--- src/rtl/cosine_sequencer.sv ---
// Sequencer for the cosine/distance datapath: request handshake, series-term
// counting, done-wait with timeout, and a held result-valid handshake.
module cosine_sequencer #(
  parameter int NTERMS  = 6,
  parameter int TERM_W  = 3,
  parameter int TIMEOUT = 15,
  parameter int TO_W    = 4
) (
  input  logic              clk,
  input  logic              asyncclear_n,
  input  logic              req,
  output logic              ack,
  input  logic              abort,
  input  logic              dp_done,
  output logic [2:0]        state,
  output logic [TERM_W-1:0] term_idx,
  output logic              busy,
  output logic              result_valid,
  input  logic              result_ack,
  output logic              err_timeout
);

  typedef enum logic [2:0] {
    StandBy           = 3'd0,
    Alert             = 3'd1,
    StartCalculation  = 3'd2,
    AccumulateTerms   = 3'd3,
    CalculateDistance = 3'd4,
    ResultHold        = 3'd5
  } seqState_e;

  localparam logic [TERM_W-1:0] LastTerm = TERM_W'(NTERMS - 1);
  localparam logic [TO_W-1:0]   LastWait = TO_W'(TIMEOUT - 1);

  seqState_e         curState_r;
  seqState_e         nextState_s;
  logic [TERM_W-1:0] termIdx_r;
  logic [TERM_W-1:0] termIdxNext_s;
  logic [TO_W-1:0]   toCnt_r;
  logic [TO_W-1:0]   toCntNext_s;
  logic              timeoutHit_s;

  // Next-state decode; abort overrides everything, including a pending timeout.
  always_comb begin
    nextState_s  = StandBy;
    timeoutHit_s = 1'b0;
    if (abort) begin
      nextState_s = StandBy;
    end else begin
      case (curState_r)
        StandBy:          nextState_s = req ? Alert : StandBy;
        Alert:            nextState_s = StartCalculation;
        StartCalculation: nextState_s = AccumulateTerms;
        AccumulateTerms: begin
          if (termIdx_r == LastTerm) nextState_s = CalculateDistance;
          else                       nextState_s = AccumulateTerms;
        end
        CalculateDistance: begin
          if (dp_done) begin
            nextState_s = ResultHold;
          end else if (toCnt_r == LastWait) begin
            nextState_s  = StandBy;
            timeoutHit_s = 1'b1;
          end else begin
            nextState_s = CalculateDistance;
          end
        end
        ResultHold:       nextState_s = result_ack ? StandBy : ResultHold;
        default:          nextState_s = StandBy;
      endcase
    end
  end

  // Counters advance only while staying in their own state, so they read 0 elsewhere.
  always_comb begin
    termIdxNext_s = '0;
    toCntNext_s   = '0;
    if ((curState_r == AccumulateTerms) && (nextState_s == AccumulateTerms)) begin
      termIdxNext_s = termIdx_r + TERM_W'(1);
    end else begin
      termIdxNext_s = '0;
    end
    if ((curState_r == CalculateDistance) && (nextState_s == CalculateDistance)) begin
      toCntNext_s = toCnt_r + TO_W'(1);
    end else begin
      toCntNext_s = '0;
    end
  end

  // State, counters and all outputs registered from the next-state decode.
  always_ff @(posedge clk or negedge asyncclear_n) begin
    if (!asyncclear_n) begin
      curState_r   <= StandBy;
      termIdx_r    <= '0;
      toCnt_r      <= '0;
      ack          <= 1'b0;
      busy         <= 1'b0;
      result_valid <= 1'b0;
      err_timeout  <= 1'b0;
    end else begin
      curState_r   <= nextState_s;
      termIdx_r    <= termIdxNext_s;
      toCnt_r      <= toCntNext_s;
      ack          <= (nextState_s == Alert);
      busy         <= (nextState_s != StandBy);
      result_valid <= (nextState_s == ResultHold);
      err_timeout  <= timeoutHit_s;
    end
  end

  assign state    = curState_r;
  assign term_idx = termIdx_r;

endmodule

--- config.mk ---
export PLATFORM = ihp-sg13g2
export DESIGN_NAME = cosine_sequencer
export DESIGN_NICKNAME = d
export VERILOG_FILES = /design/src/rtl/cosine_sequencer.sv
export SDC_FILE = /design/constraint.sdc
export NUM_CORES = 1
export LEC_CHECK = 0
export BUFFER_PORTS_ARGS = -buffer_cell sg13g2_buf_2
export CORE_AREA = 18 18 81 84
export CTS_CLUSTER_DIAMETER = 120
export DETAILED_ROUTE_END_ITERATION = 10
export DIE_AREA = 0 0 99 102
export PLACE_DENSITY_LB_ADDON = 0.12
export SLEW_MARGIN = 0
export SYNTH_ARGS = -nofsm -noshare
export SYNTH_HDL_FRONTEND = slang
export SYNTH_SLANG_ARGS = --single-unit
--- constraint.sdc ---
create_clock -name clk -period 2.4 [get_ports clk]
set_input_delay 0 -clock clk [delete_from_list [all_inputs] [get_ports clk]]
set_output_delay 0 -clock clk [all_outputs]
set_load 0.01 [all_outputs]
### Word-level counts from Yosys, hierarchy flattened

Index checks and enable logic that the tools add are counted.

* equality and inequality tests: 11
* $add $sub $neg: 2
* multiplexer cells: 13
* reduce and logical (&&, ||, !) cells: 4

Operators with widths (number)
* $mux W3: 6
* $pmux W3 S6: 1
* $eq A3 B3 Y1 const B: 5
* $eq A3 B2 Y1 const B: 3
* $eq A3 B1 Y1 const B: 2
* $mux W1: 5
* $add A4 B1 Y4 const B: 1
* $eq A4 B4 Y1 const B: 1
* $mux W4: 1
* $add A3 B1 Y3 const B: 1
* $logic_not A3 Y1: 1
* $reduce_bool A3 Y1: 1
* $logic_and A1 B1 Y1: 2

* output and inout port bits: 10
* word-level logic and storage cells: 37
* bits in registers: 14
* input port bits: 6

### Depth between registers and ports, before layout

Gate-level depths: netlist of the first run.

* word-level depth: 8
* gate-level depth with buffers: 5

### Least setup slack after synthesis of the first run

OpenSTA, ideal clock, no wires.

* path kind: reg2reg
* start point: register curState_r[0] (netlist: state[0])
* end point: register ack
* stages on the path, launching flop included: 5
* required time: 2280 ps
* buffers on the path: 1
* arrival time: 805 ps
* slack: 1475 ps
* period minus slack after synthesis: 925 ps
* setup time: 120 ps
* path through: dfrbpq_1 -> buf_16 -> or4_1 -> a22oi_1 -> and4_1

* word-level cells in the longest chain between the ends: 4

RTL lines
* start: declaration: line 35 `seqState_e curState_r;`
* start signal: assignment: line 93 `curState_r <= StandBy;`
* start signal: assignment: line 101 `curState_r <= nextState_s;`
* $eq A3 B3 Y1, or another cell as far along: line 50 `case (curState_r)`
* $pmux W3 S6 *: line 50
* $mux W3 *: line 47 `if (abort) begin`
* $eq A3 B1 Y1 *: line 104 `ack <= (nextState_s == Alert);`
* end signal: assignment: line 104
* end: declaration: line 12 `output logic ack,`

Mark *: on every way between the ends. The rest lies on a longest branch, timed or not.

### Final worst setup path of the first run

Ends and elaborated chain as after synthesis.

==> results of run 1 <==
[worst max-delay path: cells and delay by family (launching register included)]
family,cells,cell delay (ns)
buffers and inverters,1,0.14
flip-flops,1,0.22
AND/OR/NAND/NOR,2,0.43
AO/OA/AOI/OAI,1,0.16
[registers in the layout, summed over array words and instances (netlist names)]
register	cells
ack	1
busy	1
err_timeout	1
result_valid	1
state	3
term_idx	3
toCnt_r	4
[path summary, 6_finish.rpt]
kind | startpoint | end | cells past startpoint
setup / recovery | state[0] | ack | 4
hold / removal | asyncclear_n | toCnt_r[2] | 1
setup reg to reg | state[0] | ack | 4
hold reg to reg | term_idx[0] | term_idx[0] | 1
max in group asynchronous | asyncclear_n | state[1] | 2
min in group clk | dp_done | err_timeout | 3
[what timing repair did]
item / in CTS / in global routing
resized for setup: 0 / 0
endpoints found under the hold margin: 4 / 0
hold buffers: 1 / 0
[final cells by class]
cell class | instances | area share
inverters | 1 | 0.003974
flip-flops and latches | 14 | 0.5007
clock buffers | 3 | 0.01987
multi-input cells | 49 | 0.3536
repair buffers | 18 | 0.1219
[stage by stage]
step           power [W]  instance area [um^2]    util  cells  hold slack (ns)
2_1_floorplan  0.0003609                  1221       -     65          0.05272
3_3_place_gp   0.0003713                  1326  0.3308     81           0.1655
3_5_place_dp   0.0003706                  1326  0.3308     81           0.1573
4_1_cts        0.0004375                  1370  0.3416     85          0.05014
5_1_grt        0.0004514                  1370  0.3416     85          0.04856
6_report       0.0004333                  1370  0.3416     85          0.05754
[power groups by stage]
stage / clock [W] / sequential, W / combinational [W]
6_report: 0.0000696 / 0.000327 / 0.0000364
5_1_grt: 0.0000830 / 0.000327 / 0.0000415
4_1_cts: 0.0000732 / 0.000327 / 0.0000372
3_5_place_dp: 0 / 0.000335 / 0.0000360
3_3_place_gp: 0 / 0.000334 / 0.0000369
2_1_floorplan: 0 / 0.000336 / 0.0000247
[cell families (layout without fill, tap and decap cells)]
logic type	after synthesis	after routing	share of synthesized area
xor+xnor	2	2	0.02378
mux	1	1	0.01486
buf+inv	2	22	0.04161
compound gates	10	10	0.07721
flops	14	14	0.5617
simple gates	36	36	0.2808
[metal layers]
| layer | track usage | up-vias | share of wire | routed length [um] |
|---|---|---|---|---|
| Metal5 | 0 | - | 0 | 0 |
| Metal4 | 0 | 0 | 0.021 | 43 |
| Metal3 | 0.04831 | 8 | 0.45 | 935 |
| Metal2 | 0.07992 | 226 | 0.53 | 1085 |
| Metal1 | - | 278 | - | - |
[cells in the final DEF (no fill, tap or decap), types with 2 or more instances in the layout]
master | netlist | final
nand2b_1 | 8 | 8
buf_2 | 0 | 18
a21oi_1 | 6 | 6
nor2_1 | 7 | 7
nand2_1 | 3 | 3
a22oi_1 | 2 | 2
buf_1 | 0 | 2
nor2b_1 | 3 | 3
nor4_1 | 2 | 2
o21ai_1 | 2 | 2
and3_1 | 2 | 2
dfrbpq_1 | 14 | 14
nand3_1 | 2 | 2
==> results.cfg, run 1 <==
[floorplanning]
initial_core_util = 0.3045
core_area_um2 = 4010
die-area_um2 = 10100
tap_cells = 0
ios = 16
die_x_um = 99
die_h_um = 102
rows = 17

[cts]
cts-root-buf = buf_2
clk_pin_slew_ns = 0.07
h-tree-depth = 1
post-cts-setup-buffers = 0
numCtsBuffers = 3
ctsLongestPathBuffers = 2
clk_latency_ns = 0.17
cts_tree = built
cts.sinks = 14

[setup_path]
slowest_delay_ns = 0.24
slowest_stage = or4_1
critPathRequiredTime_ns = 2.46
crit_path_start_kind = flip-flop
path_cells = buf_1, or4_1, a22oi_1, and4_1
cp.arrival_ns = 1.12
critPathKind = reg2reg
cp-end-kind = flip-flop
r2r_slack_ns = 1.34
cp_max_fo = 8

[logic_synthesis]
syn-cell-area_um2 = 1221
avgSynthCellArea_um2 = 18.79
yosysTopAreaCellShare = 0.5617
post-synth-top-count-cell = dfrbpq_1
synth_area_leaders = dfrbpq_1, nand2b_1, a21oi_1
syn_inst = 65
yosys.area.top_type = dfrbpq_1
synthDistinctLibCells = 25
yosys_warnings = 1
syn-num-nets = 71
yosysSeqAreaShare = 0.5617
synth_common_cells = dfrbpq_1, nand2b_1, nor2_1, a21oi_1
postSynthRegisterBits = 14
synth-main-ff-cell = dfrbpq_1

[power]
switching_share = 0.1576
power.switching_w = 0.00006830
clock_power_share = 0.161
p_per_area_nw_per_um2 = 316.3
ir_drop_uv = 1474
power_frac_comb = 0.084
p_seq_frac = 0.756
leakagePower_nw = 169.4
p_int_w = 0.0003649

[timing]
slew_headroom = 0.9096
tightest_slew_ns = 0.2267
drv_fanout = 0
slew_viol_final = 0
fin_crit_ns = 1.056
grt_setup_unrepaired = no
fmax_mhz = 947.3
min_period_over_period = 0.4399
hold_viol_final = 0
clock_skew_ns = 0.0004292
setup_ws_ns = 1.344
fin_tns_setup_ns = 0
finalSetupViolCount = 0

[global_route]
grt_pass1_wl_um = 3384
track_usage = 0.03129
antenna_found_initial = 0
grt_pass1_vias = 539
grt_overflow_total = 0
grt_max_degree = 9

[drt]
firstDrtPassIters = 4
ant_nets = 0
drt_wl_total_um = 2064
drt-initial-drc-count = 30
vias = 512
wl_per_cell_um = 24.28
via_per_inst = 6.024
drc_errors = 0

[placement]
port_buffers = 15
place_congestion = 0.4555
pre_cts_slack_ns = 1.376
hpwl_um = 1628

[job]
maxCapViolCount = 0

[cells_and_area]
num-fill-cells = 264
syn_to_final_growth_pct = 12.18
multi_input_area_um2 = 484.4
layout-drive-gt1-share = 0.2353
nNetsFinal = 93
diodes = 0
final-seq-area_um2 = 685.8

[status]
outcome = complete, no violations

[hold_path]
min_path_type = in2async
No activity file was read; power rests on OpenSTA's default activity.
==> run 2, diff against run 1 <==
- clock period: 2.4 -> 0.99 ns (I/O delays scaled with it)
==> run 2 against run 1 <==
Clock power increased by 150%; die area is the same; clock skew about the same; final cell count is 7.1% higher; power is 150% higher; worst hold slack improved by 0.0048 ns; critical path depth stayed put; sequential power is 140% higher.
==> results.cfg, run 2 (synthesis results as in run 1) <==
[hold_path]
min_path_type = in2reg

[timing]
drv_fanout = 0
slew_headroom = 0.9342
clock_skew_ns = 0.0003140
fmax_mhz = 1096
tightest_slew_ns = 0.1651
slew_viol_final = 0
hold_viol_final = 0
fin_crit_ns = 0.9127
fin_tns_setup_ns = 0
grt_setup_unrepaired = no
min_period_over_period = 0.9219
finalSetupViolCount = 0

[setup_path]
path_cells = nand2b_1, or4_1, a22oi_1, and4_1
slowest_stage = dfrbpq_1
cp.arrival_ns = 0.98
cp-end-kind = flip-flop
crit_path_start_kind = flip-flop
slowest_delay_ns = 0.22
worst-path-buf-inv = 0
cp_max_fo = 3
crit_family = simple AND/OR/NAND/NOR gates
critPathRequiredTime_ns = 1.05
critPathKind = reg2reg

[cts]
h-tree-depth = 1
numCtsBuffers = 3
cts-root-buf = buf_2
ctsLongestPathBuffers = 2
clk_pin_slew_ns = 0.08
cts.sinks = 14
cts_tree = built
clk_latency_ns = 0.17

[floorplanning]
initial_core_util = 0.3045
tap_cells = 0
ios = 16
core_area_um2 = 4010
die-area_um2 = 10100
die_h_um = 102
rows = 17
die_x_um = 99

[drt]
drt-initial-drc-count = 32
drc_errors = 0
firstDrtPassIters = 3
wirelength_metal2_um = 1204
top_layer_used = Metal4
metal3_length_um = 990
via_per_inst = 5.791
wl_metal4_um = 28
wl_per_cell_um = 24.42
vias = 527
ant_nets = 0
drt_wl_total_um = 2222

[cells_and_area]
num-fill-cells = 260
largest_reg_flops = 4
final-seq-area_um2 = 689.5
regMostFlops = toCnt_r
diodes = 0
multi_input_area_um2 = 509.8
nNetsFinal = 99
syn_to_final_growth_pct = 19.91
mostFrequentLayoutCell = buf_2
utilization = 0.3652
layout-drive-gt1-share = 0.3297
layout.cells.most_common_list = buf_2, dfrbpq_1, nand2b_1, nor2_1, a21oi_1

[placement]
hpwl_um = 1700
port_buffers = 15
place_congestion = 0.4551

[global_route]
track_usage = 0.03369
grt_pass1_vias = 570
grt_max_degree = 9
antenna_found_initial = 0
grt_overflow_total = 0
grt_pass1_wl_um = 3657

[status]
outcome = complete, no violations

[power]
p_per_area_nw_per_um2 = 727.0
finalPower_w = 0.001065
ir_drop_uv = 1811
leakagePower_nw = 164.7

[job]
maxCapViolCount = 0
==> run 2: changes by cell type in the layout (fill, tap and decap cells not counted) <==
cell / before / now
nor4_2: 0 / 1
nand2_2: 1 / 2
nand2_1: 3 / 2
dfrbpq_1: 14 / 12
nor3_1: 1 / 0
nor2b_1: 3 / 2
nor3_2: 0 / 1
buf_8: 0 / 1
nor4_1: 2 / 1
buf_2: 18 / 21
buf_1: 2 / 4
nor2b_2: 0 / 1
dfrbpq_2: 0 / 2
==> run 2: stage by stage <==
stage | worst slack, ns | hold WS (ns) | instance area (um^2) | cells
final | 0.07734 | 0.06229 | 1464 | 91
after global routing | 0.008948 | 0.05616 | 1464 | 91
after CTS | 0.006305 | 0.04852 | 1419 | 89
after detailed placement | 0.04649 | 0.1672 | 1375 | 85
after global placement | 0.04788 | 0.1673 | 1375 | 85
after floorplan | 0.06526 | 0.05272 | 1221 | 65
==> run 2: what timing repair did <==
| item | 4_1_cts | 5_1_grt |
|---|---|---|
| endpoints found under the setup margin | 0 | 7 |
| gates resized for setup | 0 | 7 |
| setup buffers | 0 | 2 |
| endpoints found under the hold margin | 4 | 0 |
| hold buffers | 1 | 0 |
==> run 2: layout make-up <==
cell class                      instances  share of cell area
Timing Repair Buffer                   24              0.1586
Sequential cell                        14              0.4709
Clock buffer                            3             0.01859
Inverter                                1            0.003717
Multi-Input combinational cell         49              0.3482
==> run 2: worst register-to-register path, delay by kind of cell, from the launching register on <==
kind            cells  stage delay, ns
compound gates      1            0.13
simple gates        3            0.45
flops               1            0.22
==> run 2: worst paths after layout <==
kind                         startpoint     endpoint  slack, ns  cells past startpoint
hold / removal                  dp_done  err_timeout       0.06                      3
max in group asynchronous  asyncclear_n  term_idx[2]       0.72                      2
setup reg to reg             toCnt_r[3]          ack       0.08                      4
hold reg to reg             term_idx[0]  term_idx[0]       0.29                      1
setup / recovery             toCnt_r[3]          ack       0.08                      4
min in group asynchronous  asyncclear_n   toCnt_r[0]       0.07                      1
==> run 2: layer usage <==
metal,global-route usage,up-vias
Metal5,0,-
Metal4,0,0
Metal3,0.05203,6
Metal2,0.08604,227
Metal1,-,294
==> run 2: report_power, final <==
| group | switching [W] | internal (W) |
|---|---|---|
| sequential | 0.0000128 | 0.000783 |
| clock | 0.000112 | 0.0000612 |
| combinational | 0.0000503 | 0.0000454 |
==> run 3, diff against run 2 <==
- CAP_MARGIN: default -> 20
- RECOVER_POWER: default -> 25
==> run 3 against run 2 <==
Critical endpoint unchanged; largest power group unchanged; fmax rose by 0.39%; via count fell by 1.3%; register-to-register slack barely moved; die area did not move; final cell count did not move; clock-buffer cell count did not move; sequential power barely moved; worst hold slack barely moved; critical path depth did not move; combinational power fell by 0.7%; clock power barely moved.
==> results.cfg, run 3 (synthesis results as in run 1) <==
[setup_path]
cp_max_fo = 3
r2r_slack_ns = 0.08
cp.arrival_ns = 0.97
critPathRequiredTime_ns = 1.06
cp-end-kind = flip-flop
crit_path_start_kind = flip-flop
critPathKind = reg2reg

[drt]
drt-initial-drc-count = 34
ant_nets = 0
firstDrtPassIters = 3
drc_errors = 0
wl_per_cell_um = 24.31
vias = 520
via_per_inst = 5.714
drt_wl_total_um = 2212

[timing]
fin_tns_setup_ns = 0
min_period_over_period = 0.9183
finalSetupViolCount = 0
drv_fanout = 0
tightest_slew_ns = 0.2358
fin_crit_ns = 0.9091
clock_skew_ns = 0.0009583
slew_headroom = 0.9060
slew_viol_final = 0
fmax_mhz = 1100
grt_setup_unrepaired = no
hold_viol_final = 0

[cells_and_area]
instances_no_fill = 91
fin_area_um2 = 1461
mostFrequentLayoutCell = buf_2
syn_to_final_growth_pct = 19.61
regMostFlops = toCnt_r
nNetsFinal = 99
layout.cells.most_common_list = buf_2, dfrbpq_1, nand2b_1, nor2_1
diodes = 0
largest_reg_flops = 4
layout-drive-gt1-share = 0.3077

[power]
finalPower_w = 0.001065
ir_drop_uv = 1811
leakagePower_nw = 164.6
p_per_area_nw_per_um2 = 728.9

[status]
outcome = complete, no violations

[global_route]
grt_max_degree = 9
grt_pass1_wl_um = 3657
track_usage = 0.03369
grt_overflow_total = 0
antenna_found_initial = 0
grt_pass1_vias = 570

[hold_path]
min_path_type = in2reg

[floorplanning]
die_h_um = 102
tap_cells = 0
die_x_um = 99
ios = 16
core_area_um2 = 4010
initial_core_util = 0.3045
die-area_um2 = 10100
rows = 17

[cts]
ctsLongestPathBuffers = 2
cts-root-buf = buf_2
clk_pin_slew_ns = 0.08
clk_latency_ns = 0.17
numCtsBuffers = 3
cts.sinks = 14
h-tree-depth = 1
cts_tree = built

[job]
maxCapViolCount = 0

[placement]
port_buffers = 15
place_congestion = 0.4551
hpwl_um = 1700
dp_cells = 85
place_area_um2 = 1375
-- run 3: cell types whose count changed in the layout (fill, tap and decap cells not counted) --
cell,change
buf_1,+2
buf_2,-2
-- run 3: metal layers --
metal	track usage	routed length, um
Metal2	0.08604	1193
Metal5	0	0
Metal4	0	24
Metal3	0.05203	994
-- run 3: timing repair --
action / 4_1_cts / 5_1_grt
hold endpoints to repair: 4 / 0
resized for setup: 0 / 7
hold buffers: 1 / 0
endpoints found under the setup margin: 0 / 7
setup buffers: 0 / 2
-- run 3: stage by stage --
| step | hold WS (ns) | setup slack (ns) | utilization |
|---|---|---|---|
| 6_report | 0.06221 | 0.08086 | 0.3643 |
| 5_1_grt | 0.06379 | 0.008948 | 0.3643 |
| 4_1_cts | 0.04852 | 0.006305 | 0.3538 |
| 3_5_place_dp | 0.1672 | 0.04649 | 0.3430 |
| 3_3_place_gp | 0.1673 | 0.04788 | 0.3430 |
| 2_1_floorplan | 0.05272 | 0.06526 | - |
-- run 3: worst paths after layout --
kind,to,start,cells after the start
min in group asynchronous,ack,asyncclear_n,1
hold reg to reg,term_idx[0],term_idx[0],1
max in group asynchronous,state[0],asyncclear_n,2
hold / removal,err_timeout,dp_done,3
setup reg to reg,ack,toCnt_r[3],4
setup / recovery,ack,toCnt_r[3],4
-- run 3: cell type report --
| class | instances | area, um^2 |
|---|---|---|
| sequential | 14 | 689.5 |
| fill | 261 | 2549 |
| timing repair buffer | 24 | 228.6 |
| clock buffer | 3 | 27.22 |
| inverter | 1 | 5.443 |
| multi-input combinational | 49 | 509.8 |
-- run 3: critical path, cell delays in order (launching register included) --
cell	delay [ns]
dfrbpq_1	0.22
nand2b_1	0.08
or4_1	0.19
a22oi_1	0.13
and4_1	0.18
-- run 3: power by group --
part           switching, W  internal (W)
Combinational     0.0000505     0.0000445
Clock              0.000113     0.0000612
Sequential        0.0000131      0.000783
